===== src/rtl/ctz_index_decoder_if.sv =====
`default_nettype none
// ============================================================================
// Module      : ctz_index_decoder_if
// Description : Index-stream input and merged-mask output handshake bundle
//               for ctz_index_decoder. master = producer/consumer side,
//               slave = the decoder itself.
// Revision    : 1.0 - initial release
// ============================================================================
interface ctz_index_decoder_if #(
    parameter int WIDTH = 8
);
    localparam int IW = $clog2(WIDTH) + 1;

    logic             in_valid;
    logic             in_ready;
    logic [IW-1:0]    in_count;
    logic             in_last;
    logic             out_valid;
    logic             out_ready;
    logic [WIDTH-1:0] out_mask;
    logic [3:0]       out_beats;
    logic             out_err;
    logic             out_dup;

    modport master (
        output in_valid, in_count, in_last, out_ready,
        input  in_ready, out_valid, out_mask, out_beats, out_err, out_dup
    );

    modport slave (
        input  in_valid, in_count, in_last, out_ready,
        output in_ready, out_valid, out_mask, out_beats, out_err, out_dup
    );
endinterface
`default_nettype wire


===== src/rtl/ctz_index_decoder.sv =====
`default_nettype none
// ============================================================================
// Module      : ctz_index_decoder
// Description : Decodes a stream of CTZ-encoded bit indices to one-hot masks,
//               OR-merges them until a beat marked last, and queues each
//               merged group in a small output FIFO.
//               Optional feature macro: CTZ_INDEX_DECODER_DUP_CHECK_EN
//               (enables duplicate-bit detection; out_dup is 0 otherwise).
// Revision    : 1.0 - initial release
// ============================================================================
module ctz_index_decoder #(
    parameter int WIDTH = 8,
    parameter int DEPTH = 2
) (
    input  wire logic             clk,
    input  wire logic             rst_n,
    ctz_index_decoder_if.slave    bus
);
    localparam int IW = $clog2(WIDTH) + 1;
    localparam int AW = $clog2(DEPTH);
    localparam int PW = AW + 1;
    localparam int BW = 4;
    localparam logic [BW-1:0] C_BEATS_MAX = '1;

    typedef enum logic [1:0] {
        ST_EMPTY   = 2'd0,
        ST_PARTIAL = 2'd1,
        ST_FULL    = 2'd2
    } state_t;

    // Accumulator
    logic [WIDTH-1:0] acc_mask_q,  acc_mask_d;
    logic [BW-1:0]    acc_beats_q, acc_beats_d;
    logic             acc_err_q,   acc_err_d;

    // Decode and merged group value
    logic [WIDTH-1:0] w_dec;
    logic             w_illegal;
    logic [WIDTH-1:0] w_grp_mask;
    logic [BW-1:0]    w_grp_beats;
    logic             w_grp_err;

    // FIFO
    logic [WIDTH-1:0] mem_mask_q  [DEPTH];
    logic [BW-1:0]    mem_beats_q [DEPTH];
    logic             mem_err_q   [DEPTH];
    logic [PW-1:0]    wr_q, rd_q;
    logic [PW-1:0]    w_occ;
    state_t           state_q, state_d;

    logic w_full, w_empty;
    logic w_accept, w_push, w_pop;

    // Index decode: in-range -> one-hot, WIDTH -> empty, above WIDTH -> illegal
    always_comb begin
        w_dec     = '0;
        w_illegal = (bus.in_count > IW'(WIDTH));
        for (int k = 0; k < WIDTH; k++) begin
            w_dec[k] = (bus.in_count == IW'(k));
        end
    end

    // Group value as it would stand after merging the current beat
    always_comb begin
        w_grp_mask  = acc_mask_q | w_dec;
        w_grp_beats = (acc_beats_q == C_BEATS_MAX) ? acc_beats_q : acc_beats_q + 1'b1;
        w_grp_err   = acc_err_q | w_illegal;
    end

    // Flags from occupancy state; a pop frees the slot for a same-cycle push
    assign w_full       = (state_q == ST_FULL);
    assign w_empty      = (state_q == ST_EMPTY);
    assign bus.in_ready = ~w_full | bus.out_ready;
    assign w_accept     = bus.in_valid & bus.in_ready;
    assign w_push       = w_accept & bus.in_last;
    assign w_pop        = ~w_empty & bus.out_ready;
    assign w_occ        = wr_q - rd_q;

    // Accumulator next state: merge on non-last beat, clear when group closes
    always_comb begin
        acc_mask_d  = acc_mask_q;
        acc_beats_d = acc_beats_q;
        acc_err_d   = acc_err_q;
        if (w_accept) begin
            if (bus.in_last) begin
                acc_mask_d  = '0;
                acc_beats_d = '0;
                acc_err_d   = 1'b0;
            end else begin
                acc_mask_d  = w_grp_mask;
                acc_beats_d = w_grp_beats;
                acc_err_d   = w_grp_err;
            end
        end
    end

    // Accumulator registers
    always_ff @(posedge clk or negedge rst_n) begin
        if (!rst_n) begin
            acc_mask_q  <= '0;
            acc_beats_q <= '0;
            acc_err_q   <= 1'b0;
        end else begin
            acc_mask_q  <= acc_mask_d;
            acc_beats_q <= acc_beats_d;
            acc_err_q   <= acc_err_d;
        end
    end

    // FIFO storage; contents are masked at the output while empty, so no reset
    always_ff @(posedge clk) begin
        if (w_push) begin
            mem_mask_q[wr_q[AW-1:0]]  <= w_grp_mask;
            mem_beats_q[wr_q[AW-1:0]] <= w_grp_beats;
            mem_err_q[wr_q[AW-1:0]]   <= w_grp_err;
        end
    end

    // FIFO pointers, wrapping modulo 2*DEPTH
    always_ff @(posedge clk or negedge rst_n) begin
        if (!rst_n) begin
            wr_q <= '0;
            rd_q <= '0;
        end else begin
            if (w_push) wr_q <= wr_q + 1'b1;
            if (w_pop)  rd_q <= rd_q + 1'b1;
        end
    end

    // Occupancy state register
    always_ff @(posedge clk or negedge rst_n) begin
        if (!rst_n) state_q <= ST_EMPTY;
        else        state_q <= state_d;
    end

    // Occupancy next state: +1 on push-only, -1 on pop-only
    always_comb begin
        state_d = state_q;
        case ({w_push, w_pop})
            2'b10:   state_d = (w_occ == PW'(DEPTH - 1)) ? ST_FULL : ST_PARTIAL;
            2'b01:   state_d = (w_occ == PW'(1)) ? ST_EMPTY : ST_PARTIAL;
            default: state_d = state_q;
        endcase
    end

    // Head of FIFO, forced to zero while empty
    assign bus.out_valid = ~w_empty;
    assign bus.out_mask  = w_empty ? '0   : mem_mask_q[rd_q[AW-1:0]];
    assign bus.out_beats = w_empty ? '0   : mem_beats_q[rd_q[AW-1:0]];
    assign bus.out_err   = w_empty ? 1'b0 : mem_err_q[rd_q[AW-1:0]];

`ifdef CTZ_INDEX_DECODER_DUP_CHECK_EN
    logic acc_dup_q, acc_dup_d;
    logic w_grp_dup;
    logic mem_dup_q [DEPTH];

    // Duplicate detection: beat hits a bit already present in the group
    always_comb begin
        w_grp_dup = acc_dup_q | (|(acc_mask_q & w_dec));
        acc_dup_d = acc_dup_q;
        if (w_accept) acc_dup_d = bus.in_last ? 1'b0 : w_grp_dup;
    end

    // Duplicate flag accumulator
    always_ff @(posedge clk or negedge rst_n) begin
        if (!rst_n) acc_dup_q <= 1'b0;
        else        acc_dup_q <= acc_dup_d;
    end

    // Per-entry duplicate flag storage
    always_ff @(posedge clk) begin
        if (w_push) mem_dup_q[wr_q[AW-1:0]] <= w_grp_dup;
    end

    assign bus.out_dup = w_empty ? 1'b0 : mem_dup_q[rd_q[AW-1:0]];
`else
    assign bus.out_dup = 1'b0;
`endif

endmodule
`default_nettype wire


===== src/flat_wrapper.sv =====
// flat-port wrapper written by rule: the top's interface ports become plain ports
module ctz_index_decoder_flat 
#(
    parameter int WIDTH = 8,
    parameter int DEPTH = 2
)
  (clk, rst_n, bus_in_valid, bus_in_count, bus_in_last, bus_out_ready, bus_in_ready, bus_out_valid, bus_out_mask, bus_out_beats, bus_out_err, bus_out_dup);
  ctz_index_decoder_if #(.WIDTH(WIDTH)) bus_i ();
  input  wire logic clk;
  input  wire logic rst_n;
  input wire logic [$bits(bus_i.in_valid)-1:0] bus_in_valid;
  input wire logic [$bits(bus_i.in_count)-1:0] bus_in_count;
  input wire logic [$bits(bus_i.in_last)-1:0] bus_in_last;
  input wire logic [$bits(bus_i.out_ready)-1:0] bus_out_ready;
  output wire logic [$bits(bus_i.in_ready)-1:0] bus_in_ready;
  output wire logic [$bits(bus_i.out_valid)-1:0] bus_out_valid;
  output wire logic [$bits(bus_i.out_mask)-1:0] bus_out_mask;
  output wire logic [$bits(bus_i.out_beats)-1:0] bus_out_beats;
  output wire logic [$bits(bus_i.out_err)-1:0] bus_out_err;
  output wire logic [$bits(bus_i.out_dup)-1:0] bus_out_dup;
  assign bus_i.in_valid = bus_in_valid;
  assign bus_i.in_count = bus_in_count;
  assign bus_i.in_last = bus_in_last;
  assign bus_i.out_ready = bus_out_ready;
  assign bus_in_ready = bus_i.in_ready;
  assign bus_out_valid = bus_i.out_valid;
  assign bus_out_mask = bus_i.out_mask;
  assign bus_out_beats = bus_i.out_beats;
  assign bus_out_err = bus_i.out_err;
  assign bus_out_dup = bus_i.out_dup;
  ctz_index_decoder #(.WIDTH(WIDTH), .DEPTH(DEPTH)) u_core (.clk(clk), .rst_n(rst_n), .bus(bus_i));
endmodule

===== config.mk =====
export PLATFORM = ihp-sg13g2
export DESIGN_NAME = ctz_index_decoder_flat
export DESIGN_NICKNAME = d
export VERILOG_FILES = /design/src/rtl/ctz_index_decoder_if.sv /design/src/rtl/ctz_index_decoder.sv /design/src/flat_wrapper.sv
export SDC_FILE = /design/constraint.sdc
export NUM_CORES = 1
export LEC_CHECK = 0
export ABC_AREA = 1
export BUFFER_PORTS_ARGS = -buffer_cell sg13g2_buf_2
export CELL_PAD_IN_SITES_DETAIL_PLACEMENT = 1
export CELL_PAD_IN_SITES_GLOBAL_PLACEMENT = 2
export CORE_MARGIN = 24
export CORE_UTILIZATION = 39
export CTS_BUF_LIST = sg13g2_buf_4 sg13g2_buf_8
export DETAILED_ROUTE_END_ITERATION = 8
export PLACE_DENSITY_LB_ADDON = 0.1
export SYNTH_ARGS = -nofsm -noshare
export SYNTH_HDL_FRONTEND = slang
export SYNTH_SLANG_ARGS = --single-unit

===== constraint.sdc =====
create_clock -name clk -period 1 [get_ports clk]
set_input_delay 0.2 -clock clk [delete_from_list [all_inputs] [get_ports clk]]
set_output_delay 0.2 -clock clk [all_outputs]
set_load 0.1 [all_outputs]

===== ihp-sg13g2_excerpts/config.mk =====
# From ihp-sg13g2/config.mk (excerpt)
# The design's config.mk overrides what is set with ?=.
export DONT_USE_CELLS += \
sg13g2_lgcp_1 \
sg13g2_sighold \
sg13g2_slgcp_1 \
sg13g2_dfrbp_2
export MIN_ROUTING_LAYER    ?= Metal2
export MAX_ROUTING_LAYER    ?= Metal5

===== ihp-sg13g2_excerpts/tech.lef =====
# From ihp-sg13g2/lef/sg13g2_tech.lef (excerpt)
LAYER Metal2
  TYPE ROUTING ;
  DIRECTION VERTICAL ;
  PITCH 0.48 ;
  WIDTH 0.20 ;
END Metal2
LAYER Metal3
  TYPE ROUTING ;
  DIRECTION HORIZONTAL ;
  PITCH 0.42 ;
  WIDTH 0.20 ;
END Metal3
LAYER Metal4
  TYPE ROUTING ;
  DIRECTION VERTICAL ;
  PITCH 0.48 ;
  WIDTH 0.20 ;
END Metal4
LAYER Metal5
  TYPE ROUTING ;
  DIRECTION HORIZONTAL ;
  PITCH 0.42 ;
  WIDTH 0.20 ;
END Metal5
# From ihp-sg13g2/lef/sg13g2_stdcell.lef (excerpt)
SITE CoreSite
  CLASS CORE ;
  SIZE 0.48 BY 3.78 ;
END CoreSite

===== ihp-sg13g2_excerpts/setRC.tcl =====
# From ihp-sg13g2/setRC.tcl (excerpt)
# Resistance in kohm and capacitance in pF, per um of wire. Final timing uses extracted values instead.
set_layer_rc -layer Metal2 -resistance 2.53519E-03 -capacitance 1.69121E-04
set_layer_rc -layer Metal3 -resistance 1.54329E-03 -capacitance 1.82832E-04
set_layer_rc -layer Metal4 -resistance 6.31424E-04 -capacitance 1.66454E-04
set_layer_rc -layer Metal5 -resistance 6.84051E-04 -capacitance 8.57431E-05
set_wire_rc -signal -resistance 2.07259E-03 -capacitance 1.73072E-04
set_wire_rc -clock -resistance 2.48603E-03 -capacitance 1.44812E-04

===== ihp-sg13g2_excerpts/cells.lib =====
/* Excerpt of the cell library that the flow read, with its values unchanged. It holds, for a
   selection of cell families, the type with the most instances after synthesis of run 1. Some cells
   of the worst setup path after synthesis of run 1 are included. Delay tables are given for some
   arcs of that path, cut to the rows and columns near its slews and loads. Of an arc's conditions,
   only those that set its delay on the path are kept. The other tables are samples, cut to their
   first index points. Everything else is left out. */
/* ihp-sg13g2/lib/sg13g2_stdcell_typ_1p20V_25C.lib */
library (sg13g2_stdcell_typ_1p20V_25C) {
  delay_model : table_lookup;
  capacitive_load_unit (1,pf);
  leakage_power_unit : "1pW";
  time_unit : "1ns";
  voltage_unit : "1V";
  nom_temperature : 25;
  nom_voltage : 1.2;
  operating_conditions (sg13g2_stdcell_typ_1p20V_25C) {
    process : 1;
    temperature : 25;
    voltage : 1.2;
  }
  lu_table_template (TIMING_DELAY_7x7ds1) {
    variable_1 : input_net_transition;
    variable_2 : total_output_net_capacitance;
  }
  power_lut_template (passive_POWER_7x1ds1) {
    variable_1 : input_transition_time;
  }
  cell (sg13g2_a21oi_1) {
    area : 9.072;
    cell_leakage_power : 114.477;
    pin (Y) {
      direction : "output";
      function : "!((A1*A2)+B1)";
      timing () {
        related_pin : "B1";
        timing_sense : negative_unate;
        timing_type : combinational;
        when : "(A1 * !A2)";
        cell_rise (TIMING_DELAY_7x7ds1) {
          index_1 ("0.0966, 0.174, 0.3294");
          index_2 ("0.039, 0.0648, 0.108, 0.18");
          values ( \
            "0.303945, 0.453705, 0.703854, 1.11994", \
            "0.338496, 0.488213, 0.738568, 1.15557", \
            "0.407092, 0.56081, 0.811394, 1.22783" \
          );
        }
      }
    }
    pin (A1) {
      direction : "input";
      capacitance : 0.00301392;
      rise_capacitance : 0.00298592;
      fall_capacitance : 0.00304192;
    }
    pin (A2) {
      direction : "input";
      capacitance : 0.00304949;
      rise_capacitance : 0.00309582;
      fall_capacitance : 0.00300316;
    }
    pin (B1) {
      direction : "input";
      capacitance : 0.00287829;
      rise_capacitance : 0.0029488;
      fall_capacitance : 0.00280779;
    }
  }
  cell (sg13g2_buf_1) {
    area : 7.2576;
    pin (X) {
      direction : "output";
      function : "A";
      timing () {
        related_pin : "A";
        timing_sense : positive_unate;
        timing_type : combinational;
        cell_rise (TIMING_DELAY_7x7ds1) {
          index_1 ("0.0186, 0.0966");
          index_2 ("0.108, 0.18");
          values ( \
            "0.350969, 0.551218", \
            "0.385024, 0.585176" \
          );
        }
      }
    }
    pin (A) {
      direction : "input";
      capacitance : 0.00226339;
      rise_capacitance : 0.00229273;
      fall_capacitance : 0.00223405;
    }
  }
  cell (sg13g2_dfrbpq_1) {
    area : 48.9888;
    cell_leakage_power : 510.516;
    pin (Q) {
      direction : "output";
      function : "IQ";
      timing () {
        related_pin : "CLK";
        timing_sense : non_unate;
        timing_type : rising_edge;
        cell_rise (TIMING_DELAY_7x7ds1) {
          index_1 ("0.0186, 0.0966");
          index_2 ("0.001, 0.0234, 0.039");
          values ( \
            "0.156312, 0.221556, 0.264872", \
            "0.193883, 0.259702, 0.303134" \
          );
        }
      }
    }
    pin (CLK) {
      direction : "input";
      capacitance : 0.00276968;
      rise_capacitance : 0.00296935;
      fall_capacitance : 0.00253673;
      internal_power () {
        rise_power (passive_POWER_7x1ds1) {
          index_1 ("0.0186, 0.0966");
          values ( \
            "0.0110468, 0.0106605" \
          );
        }
      }
    }
    pin (D) {
      direction : "input";
      capacitance : 0.00141962;
      rise_capacitance : 0.00140953;
      fall_capacitance : 0.00142972;
    }
    pin (RESET_B) {
      direction : "input";
      capacitance : 0.00508666;
      rise_capacitance : 0.00509659;
      fall_capacitance : 0.00507838;
    }
    ff (IQ,IQN) {
      clear : "RESET_B'";
      clocked_on : "CLK";
      next_state : "D";
    }
  }
  cell (sg13g2_inv_1) {
    area : 5.4432;
    cell_leakage_power : 63.0032;
    pin (Y) {
      direction : "output";
      function : "!(A)";
    }
    pin (A) {
      direction : "input";
      capacitance : 0.00286745;
      rise_capacitance : 0.0029192;
      fall_capacitance : 0.00281571;
    }
  }
  cell (sg13g2_inv_4) {
    area : 10.8864;
    pin (Y) {
      direction : "output";
      function : "!(A)";
      timing () {
        related_pin : "A";
        timing_sense : negative_unate;
        timing_type : combinational;
        cell_fall (TIMING_DELAY_7x7ds1) {
          index_1 ("0.0186, 0.0966");
          index_2 ("0.001, 0.0936");
          values ( \
            "0.0162646, 0.0721143", \
            "0.0319803, 0.117677" \
          );
        }
      }
    }
    pin (A) {
      direction : "input";
      capacitance : 0.0112211;
      rise_capacitance : 0.0114223;
      fall_capacitance : 0.0110198;
    }
  }
  cell (sg13g2_nand2_1) {
    area : 7.2576;
    cell_leakage_power : 81.2456;
    pin (Y) {
      direction : "output";
      function : "!(A*B)";
    }
    pin (A) {
      direction : "input";
      capacitance : 0.00288593;
      rise_capacitance : 0.00292764;
      fall_capacitance : 0.00284422;
    }
    pin (B) {
      direction : "input";
      capacitance : 0.00297812;
      rise_capacitance : 0.00309603;
      fall_capacitance : 0.0028602;
    }
  }
  cell (sg13g2_nand2_2) {
    area : 10.8864;
    pin (Y) {
      direction : "output";
      function : "!(A*B)";
      timing () {
        related_pin : "A";
        timing_sense : negative_unate;
        timing_type : combinational;
        cell_rise (TIMING_DELAY_7x7ds1) {
          index_1 ("0.0186, 0.0966");
          index_2 ("0.001, 0.0468, 0.078");
          values ( \
            "0.0204448, 0.0866931, 0.130066", \
            "0.0389719, 0.129352, 0.17423" \
          );
        }
      }
    }
    pin (A) {
      direction : "input";
      capacitance : 0.00559162;
      rise_capacitance : 0.00568422;
      fall_capacitance : 0.00549903;
    }
    pin (B) {
      direction : "input";
      capacitance : 0.00571313;
      rise_capacitance : 0.00595231;
      fall_capacitance : 0.00547395;
    }
  }
  cell (sg13g2_o21ai_1) {
    area : 9.072;
    cell_leakage_power : 126.64;
    pin (Y) {
      direction : "output";
      function : "!((A1+A2)*B1)";
      timing () {
        related_pin : "B1";
        timing_sense : negative_unate;
        timing_type : combinational;
        when : "(!A1 * A2)";
        cell_fall (TIMING_DELAY_7x7ds1) {
          index_1 ("0.3294, 0.6408, 1.263");
          index_2 ("0.001, 0.0234");
          values ( \
            "0.0764785, 0.250706", \
            "0.0946925, 0.325776", \
            "0.116567, 0.429012" \
          );
        }
      }
    }
    pin (A1) {
      direction : "input";
      capacitance : 0.00337155;
      rise_capacitance : 0.00346418;
      fall_capacitance : 0.00327892;
    }
    pin (A2) {
      direction : "input";
      capacitance : 0.0033406;
      rise_capacitance : 0.00352754;
      fall_capacitance : 0.00315366;
    }
    pin (B1) {
      direction : "input";
      capacitance : 0.00320963;
      rise_capacitance : 0.00329962;
      fall_capacitance : 0.00311964;
    }
  }
}

# After elaboration in Yosys (flattened, before gate mapping)
# Memory sizes are Yosys's and may differ from the RTL's.
# Index checks and enable logic that the tools add are counted.
# Widths: inputs -> output; s select.
# totals
elab_cells	49
out_inout_bits	16
mem_bits_rw	26
memories	3
regBits	19
in_bits	9
# mem_list
name	words	width	rd	rd_clocked_by_memory_dff	write_ports	line_no	text
u_core.mem_mask_q	2	8	1	0	1	ctz_index_decoder.sv:44	logic [WIDTH-1:0] mem_mask_q [DEPTH];
u_core.mem_beats_q	2	4	1	0	1	ctz_index_decoder.sv:45	logic [BW-1:0] mem_beats_q [DEPTH];
u_core.mem_err_q	2	1	1	0	1	ctz_index_decoder.sv:46	logic mem_err_q [DEPTH];
# op_classes
muxes	12
n_bitwise	8
add_sub_neg	4
eq_ne	12
n_lt_le_gt_ge	1
n_reduce_logical	3
# op_table
cell	count
$eq 4x3->1 const B	4
$mux 8	2
$mux 4	3
$eq 4x2->1 const B	2
$or 8x8->8	1
$mux 1	5
$add 2x1->2 const B	2
$add 4x1->4 const B	1
$eq 2x1->1 const B	2
$eq 2x2->1 const B	2
$eq 4x1->1 const B	1
$eq 4x4->1 const B	1
$gt 4x4->1 const B	1
$logic_not 4->1	1
$pmux 2 s2	1
$and 1x1->1	3
$logic_not 2->1	1
$mux 2	1
$not 1->1	2
$or 1x1->1	2
$reduce_bool 2->1	1
$sub 2x2->2	1

# Logic depth before layout (Yosys ltp)
# Gate-level depths: netlist of run 1.
# depth
depth_word	7
mapped_depth	8
depth_no_buf	8

# Least setup slack after synthesis of run 1
# No wires, ideal clock.
# synth_path
path_kind	register to output
startpoint	register u_core.state_q[0]
endpoint	output bus_out_beats[1]
slack_ps	-667
path_stages_with_launch	6
path_buffers	1
t_arrival_ps	1467
required_time_ps	800
path_cell_list	dfrbpq_1 -> inv_4 -> nand2_2 -> buf_1 -> o21ai_1 -> a21oi_1
# synth_via
elab_chain_len	2
# synth_lines
item	line_no	text
from (decl)	ctz_index_decoder.sv:49	state_t state_q, state_d;
from (signal assigned)	ctz_index_decoder.sv:133	else state_q <= state_d;
$logic_not 2->1	ctz_index_decoder.sv:72	assign w_empty = (state_q == ST_EMPTY);
$mux 4	ctz_index_decoder.sv:149	assign bus.out_beats = w_empty ? '0 : mem_beats_q[rd_q[AW-1:0]];
to (decl)	flat_wrapper.sv:18	output wire logic [$bits(bus_i.out_beats)-1:0] bus_out_beats;
# No other way between the ends.

# Worst setup path after layout of run 1
# layout_path
startpoint	register u_core.rd_q[0]
endpoint	output bus_out_err
# layout_via
elab_chain_len	2
# layout_lines
item	line_no	text
from (decl)	ctz_index_decoder.sv:47	logic [PW-1:0] wr_q, rd_q;
from (signal assigned)	ctz_index_decoder.sv:126	if (w_pop) rd_q <= rd_q + 1'b1;
$mem_v2 2x1	n/a	
$mux 1	ctz_index_decoder.sv:150	assign bus.out_err = w_empty ? 1'b0 : mem_err_q[rd_q[AW-1:0]];
to (decl)	flat_wrapper.sv:19	output wire logic [$bits(bus_i.out_err)-1:0] bus_out_err;
# No other way between the ends.

# Use of the excerpt's cells after synthesis of run 1
# synth_cell_usage
cell	count	total_area_um2
nand2_1	49	355.6
inv_1	49	266.7
dfrbpq_1	45	2204.5
o21ai_1	45	408.2
a21oi_1	25	226.8
buf_1	4	29.0
inv_4	1	10.9
nand2_2	1	10.9
other types (15)	46	479.0
total	265	3991.7

# Cell delays on the worst setup path before layout of run 1
# No wires, ideal clock.
# synth_launch
path_kind	register to output
launch_clk_at_ns	0.0000
# synth_arcs
cell	arc	edge_in_out	input_slew_ns	output_load_pF	cell_delay_ns	t_out_ns
dfrbpq_1	CLK->Q	rise->rise	0.0000	0.0175	0.1953	0.1953
inv_4	A->Y	rise->fall	0.0805	0.0083	0.0350	0.2303
nand2_2	A->Y	fall->rise	0.0230	0.0184	0.0472	0.2775
buf_1	A->X	rise->rise	0.0534	0.1297	0.4265	0.7040
o21ai_1	B1->Y	rise->fall	0.5327	0.0028	0.1054	0.8094
a21oi_1	B1->Y	fall->rise	0.0975	0.1000	0.6579	1.4674
# synth_capture
t_arrival_ns	1.4674
required_time_ns	0.8000
slack_ns	-0.6674

==> results.tsv, run 1 <==
metric	value	unit
vias	1877	
synthesized flop and latch total	45	
Reg power frac	38.0	%
grt ovf	0	
GR Util All Layers	5.22	%
RR Startpoint	u_core.state_q[1]$_DFFE_PN0P_	
Initial DRC Count	124	
fmax	0.868	GHz
CP Class	reg -> out	
Placer Congestion	0.491	
biggest area consumer among synthesized cells	dfrbpq_1	
Clock Skews	3.00	ps
Worst Path Arrival	950	ps
pin count of the biggest net entering global routing	9	
via/cell ratio	5.20	
Worst-Margin Slew	241	ps
post-synthesis instance total	265	
pre-CTS WS	-100	ps
CTS Root Buffer Type	buf_4	
post-synthesis sequential area ratio	55.2	%
Port-buffer cells	23	
H-tree depth	3	
layout cell share with drive strength beyond 1	31.3	%
Pleak	269	nW
reg2reg path depth	8	
clock slew at reported path FFs	50	ps
core area	9910	um^2
first-pass GRT wire length	12900	um
Avg Cell Area, Syn	15.1	um^2
CTS buffer count	9	
yosys warns	1	
Final Max Tran Viols	0	
Clk Latency, worst-skew pair	230	ps
max_cap viols	0	
DP HPWL	5800	um
Final Cycle Share	115	%
P_int	5.72	mW
ANT cells	0	
max-fanout violation count	0	
Max VDD drop	0.0178	V
crit path capture type	output pin	
row count	26	
failing checks	negative setup slack	
Tap Cells	0	
Initial Util	40.3	%
Area contributors post-synth	dfrbpq_1, o21ai_1, nand2_1	
most common cell after layout, fill and taps aside	inv_1	
worst min-delay path category	in -> async	
outcome	finished, violations left	
Rel. slew slack	90.4	%
final setup violation count	43	
initial antenna violation count	0	
top cell type's share of synthesized area	55.2	%
worst r2r dst	u_core.mem_mask_q[1][5]$_DFFE_PP_	
vias in the first global route	2080	
RSZ-0062 raised after global routing	true	
clock share of power	8.5	%
R2R Setup Slk	-110	ps
commonest non-fill, non-tap cells in the layout	inv_1, o21ai_1, dfrbpq_1	
Crit Path Max Fanout	7	
final number of hold-violating endpoints	0	
CP startpoint kind	flip-flop	
Routed Antenna Nets	0	
number of fill cells	637	
area grow syn2layout	47.5	%
IO Pins	25	
DR WL/cell	22.5	um
setup ws final	-152	ps
Comb power frac	53.6	%
setup TNS	-3730	ps
DRC viols	0	
PwrDens	1500	nW/um^2
Unique masters post-synth	23	
Psw	3.10	mW
Post-Route WL	8110	um
final net count	369	
Clock Tree Buf Depth	2	
Switching Fraction	35.2	%
drt pass-1 iters	4	
TritonCTS Sinks	45	
Worst EP required	800	ps
Die W	149	um
Synth Cell Area	3990	um^2
min Tclk post-route	1150	ps
Die H	149	um
die area	22300	um^2
TritonCTS clock tree	built	
power by group through the flow:
| stage | combinational (mW) | clock, mW | sequential, mW |
|---|---|---|---|
| 3_5_place_dp | 4.09 | 0 | 3.38 |
| 2_1_floorplan | 2.44 | 0 | 3.32 |
| 5_1_grt | 4.99 | 0.850 | 3.38 |
| 6_report | 4.72 | 0.749 | 3.35 |
| 4_1_cts | 4.55 | 0.779 | 3.34 |
| 3_3_place_gp | 4.07 | 0 | 3.36 |
how the worst max path moves through the flow:
stage / from / end / slack (ps)
detailed placement: bus_out_ready / u_core.mem_err_q[1]$_DFFE_PP_ / -100
finish: u_core.rd_q[0]$_DFFE_PN0P_ / bus_out_err / -150
CTS: u_core.state_q[0]$_DFFE_PN0P_ / bus_out_mask[2] / -160
global route: u_core.state_q[1]$_DFFE_PN0P_ / bus_out_mask[2] / -230
floorplan: u_core.state_q[0]$_DFFE_PN0P_ / u_core.wr_q[1]$_DFFE_PN0P_ / -530
global placement: bus_out_ready / u_core.wr_q[1]$_DFFE_PN0P_ / -80
logic make-up (layout without fill, tap and decap cells):
group	count (synthesis)	in the layout	share of synthesized area, %
other	2	27	0.364
buffers and inverters	60	131	9.91
flip-flops	45	45	55.2
AO/OA/AOI/OAI	71	71	16.2
XOR/XNOR	6	6	2.18
AND/OR/NAND/NOR	81	81	16.1
layer usage:
layer | track usage (%) | vias to the layer above | routed length, um
Metal4 | 0 | 0 | 63
Metal1 | - | 1037 | -
Metal5 | 0 | - | 0
Metal2 | 12.6 | 819 | 4390
Metal3 | 8.66 | 21 | 3660
sequential cells by signal, indices dropped and copies added, names as in the netlist:
name and cells:
u_core.mem_mask_q 16, u_core.rd_q 2, u_core.mem_err_q 2, u_core.state_q 2
u_core.acc_err_q 1, u_core.acc_beats_q 4, u_core.acc_mask_q 8, u_core.wr_q 2
u_core.mem_beats_q 8
per-stage QoR:
step | util (%) | area (um^2) | cells | hold slack [ps] | power [mW]
after global placement | 51.3 | 5080 | 329 | 278 | 7.43
after global routing | 59.5 | 5890 | 361 | 161 | 9.22
after CTS | 58.0 | 5750 | 352 | 173 | 8.66
after detailed placement | 51.3 | 5080 | 329 | 280 | 7.47
final | 59.5 | 5890 | 361 | 174 | 8.82
after floorplan | - | 4340 | 290 | 264 | 5.76
timing repair:
action	4_1_cts	5_1_grt
pin swaps	5	6
endpoints found under the setup margin	40	57
hold buffers	0	0
gates resized for setup	59	10
hold endpoints to repair	0	0
setup buffers	11	9
cell usage after synthesis, drive strengths merged:
cell and count:
o21ai 45, tiehi 1, xnor2 4, dfrbpq 45, buf 10, nand2 50
xor2 2, nor3 2, inv 50, a21o 1, nand2b 1, nand3 16
tielo 1, a21oi 25, nor2b 3, nor2 9
final cells by class:
cell class                 count  area, um^2  share of cell area, %
timing repair buffer          69        1490                   25.3
tie                           27         196                   3.33
multi-input combinational    158        1560                   26.4
inverter                      50         290                   4.93
sequential                    45        2210                   37.5
clock inverter                 3        16.3                  0.277
clock buffer                   9         131                   2.22
critical path, cell delays in order (launching register included):
cell and delay [ps]:
dfrbpq_2 210, inv_4 60, buf_4 120, o21ai_1 90, a21oi_2 120, buf_16 120
Note: power is estimated with default switching activity, not from simulation.
==> run 2: changes to the inputs <==
==> constraint.sdc (replaced) <==
create_clock -name clk -period 1 [get_ports clk]
set_input_delay 0.2 -clock clk [delete_from_list [all_inputs] [get_ports clk]]
set_output_delay 0.2 -clock clk [all_outputs]
set_load 0.02 [all_outputs]
==> results.tsv, run 2 (synthesis gave the netlist of run 1 again) <==
metric	value	unit	change
first-pass GRT wire length	12300	um	-4.0%
crit path capture type	output pin		
max FFs per register	16		unchanged
vias in the first global route	2073		-0.34%
CTS Root Buffer Type	buf_4		
CTS buffer count	9		unchanged
Worst-Margin Slew	187	ps	-53.6 ps
R2R Setup Slk	-100	ps	about the same
Metal2 Track Usage GR	11.7	%	-0.94 points
final number of hold-violating endpoints	0		unchanged
vias	1883		+0.32%
Reg power frac	51.6	%	+14 points
Psw	1.82	mW	-41%
clock share of power	11.8	%	+3.3 points
Final Cycle Share	111	%	-4.2 points
Tap Cells	0		unchanged
max_cap viols	0		unchanged
layout cell share with drive strength beyond 1	20.8	%	-11 points
Rel. slew slack	92.5	%	+2.1 points
outcome	finished, violations left		
Routed Antenna Nets	0		unchanged
Clk Latency, worst-skew pair	230	ps	about the same
Placer Congestion	0.489		-0.29%
DR WL/cell	21.4	um	-4.7%
IO Pins	25		unchanged
Port-buffer cells	23		unchanged
slowest CP cell	dfrbpq_2		
GR Util All Layers	5.07	%	-0.15 points
Crit path buffers/inverters	3		unchanged
DP Area	4630	um^2	-8.9%
failing checks	negative setup slack		
ANT cells	0		unchanged
Metal4 GRT Util	0	%	unchanged
final setup violation count	49		+14%
Die H	149	um	unchanged
Post-Route WL	7740	um	-4.7%
die area	22300	um^2	unchanged
fmax	0.901	GHz	+3.8%
Max VDD drop	0.0111	V	-38%
max-fanout violation count	0		unchanged
worst min-delay path category	in -> async		
TritonCTS Sinks	45		unchanged
Final Max Tran Viols	0		unchanged
Pleak	292	nW	+8.9%
PwrDens	1260	nW/um^2	-16%
area grow syn2layout	27.9	%	
row count	26		unchanged
via/cell ratio	5.22		+0.32%
Clock Skews	4.27	ps	+1.27 ps
RR Startpoint	u_core.state_q[1]$_DFFE_PN0P_		
grt Metal3 use	8.86	%	+0.19 points
Worst EP required	800	ps	about the same
H-tree depth	3		unchanged
Comb power frac	36.6	%	-17 points
clock slew at reported path FFs	50	ps	about the same
Worst Path Arrival	910	ps	-40 ps
drt pass-1 iters	4		unchanged
Die W	149	um	unchanged
CP startpoint kind	flip-flop		
Max stage delay on crit path	200	ps	about the same
RSZ-0062 raised after global routing	true		
delay-heaviest family, CP	buffers and inverters		
pin count of the biggest net entering global routing	9		unchanged
hold_ws	204	ps	+30.7 ps
TritonCTS clock tree	built		
Initial Util	40.3	%	unchanged
final net count	369		unchanged
P_int	4.63	mW	-19%
reg2reg path depth	10		+2
most common cell after layout, fill and taps aside	inv_1		
DRC viols	0		unchanged
Cell Chain, Critical Path	inv_4 -> nand2_2 -> buf_8 -> o21ai_1 -> a21oi_1 -> buf_2		
Initial DRC Count	76		-39%
Non-Filler Instances	361		unchanged
Inst Count DP	332		+0.91%
CP Class	reg -> out		
min Tclk post-route	1110	ps	-41.7 ps
setup TNS	-2920	ps	+805 ps
setup ws final	-110	ps	+41.7 ps
DP HPWL	5580	um	-3.8%
post-route cell area	5110	um^2	-13%
grt ovf	0		unchanged
Crit Path Max Fanout	8		+1
Hold-fix buffers, CTS	0		unchanged
worst r2r dst	u_core.mem_mask_q[0][4]$_DFFE_PP_		
initial antenna violation count	0		unchanged
Clock Tree Buf Depth	2		unchanged
Switching Fraction	28.2	%	-7.0 points
commonest non-fill, non-tap cells in the layout	inv_1, nand2_1, o21ai_1		
global route hottest layer	Metal2		
core area	9910	um^2	unchanged
==> run 2: cell type report <==
| class | instances | area, um^2 |
|---|---|---|
| Multi-Input combinational cell | 158 | 1410 |
| Inverter | 50 | 288 |
| Sequential cell | 45 | 2210 |
| Timing Repair Buffer | 69 | 856 |
| Clock inverter | 3 | 16.3 |
| Fill cell | 701 | 4800 |
| Clock buffer | 9 | 131 |
| Tie cell | 27 | 196 |
==> run 2: worst reg2reg max path, delay by kind of cell (launching register included) <==
| kind | cells | stage delay, ps |
|---|---|---|
| buf+inv | 5 | 440 |
| flops | 1 | 200 |
| compound gates | 1 | 50 |
| simple gates | 4 | 270 |
==> run 2: how the worst max path moves through the flow <==
stage	startpoint	to	slack (ps)	cells after the start
6_report	u_core.state_q[1]$_DFFE_PN0P_	bus_out_mask[5]	-110	6
5_1_grt	u_core.state_q[1]$_DFFE_PN0P_	bus_out_mask[5]	-200	6
4_1_cts	u_core.state_q[0]$_DFFE_PN0P_	bus_out_beats[3]	-120	6
3_5_place_dp	bus_out_ready	u_core.mem_beats_q[1][1]$_DFFE_PP_	-80	9
3_3_place_gp	bus_out_ready	u_core.mem_beats_q[1][1]$_DFFE_PP_	-20	9
2_1_floorplan	u_core.state_q[0]$_DFFE_PN0P_	u_core.wr_q[1]$_DFFE_PN0P_	3	7
==> run 2: per-layer routing <==
metal / part of all wire (%) / routed length [um]
Metal2: 52 / 4030
Metal3: 47 / 3610
Metal4: 1.2 / 96
Metal5: 0 / 0
==> run 2: metrics by stage <==
step           power (mW)  utilization, %  worst slack [ps]
2_1_floorplan        4.42               -              3.17
3_3_place_gp         5.20            46.7             -21.2
3_5_place_dp         5.23            46.7             -75.8
4_1_cts              6.38            50.2              -122
5_1_grt              6.85            51.5              -199
6_report             6.44            51.5              -110
==> run 2: timing repair <==
action                                  in CTS  in global routing
pin swaps                                    5                  6
hold endpoints to repair                     0                  0
setup buffers                               11                  6
resized for setup                           22                 15
endpoints found under the setup margin      19                 55
==> run 2: power groups by stage <==
stage	Combinational [mW]	Sequential, mW	Clock (mW)
after global placement	1.86	3.34	0
after CTS	2.27	3.32	0.792
after detailed placement	1.88	3.35	0
after floorplan	1.11	3.31	0
after global routing	2.63	3.36	0.858
final	2.36	3.32	0.762
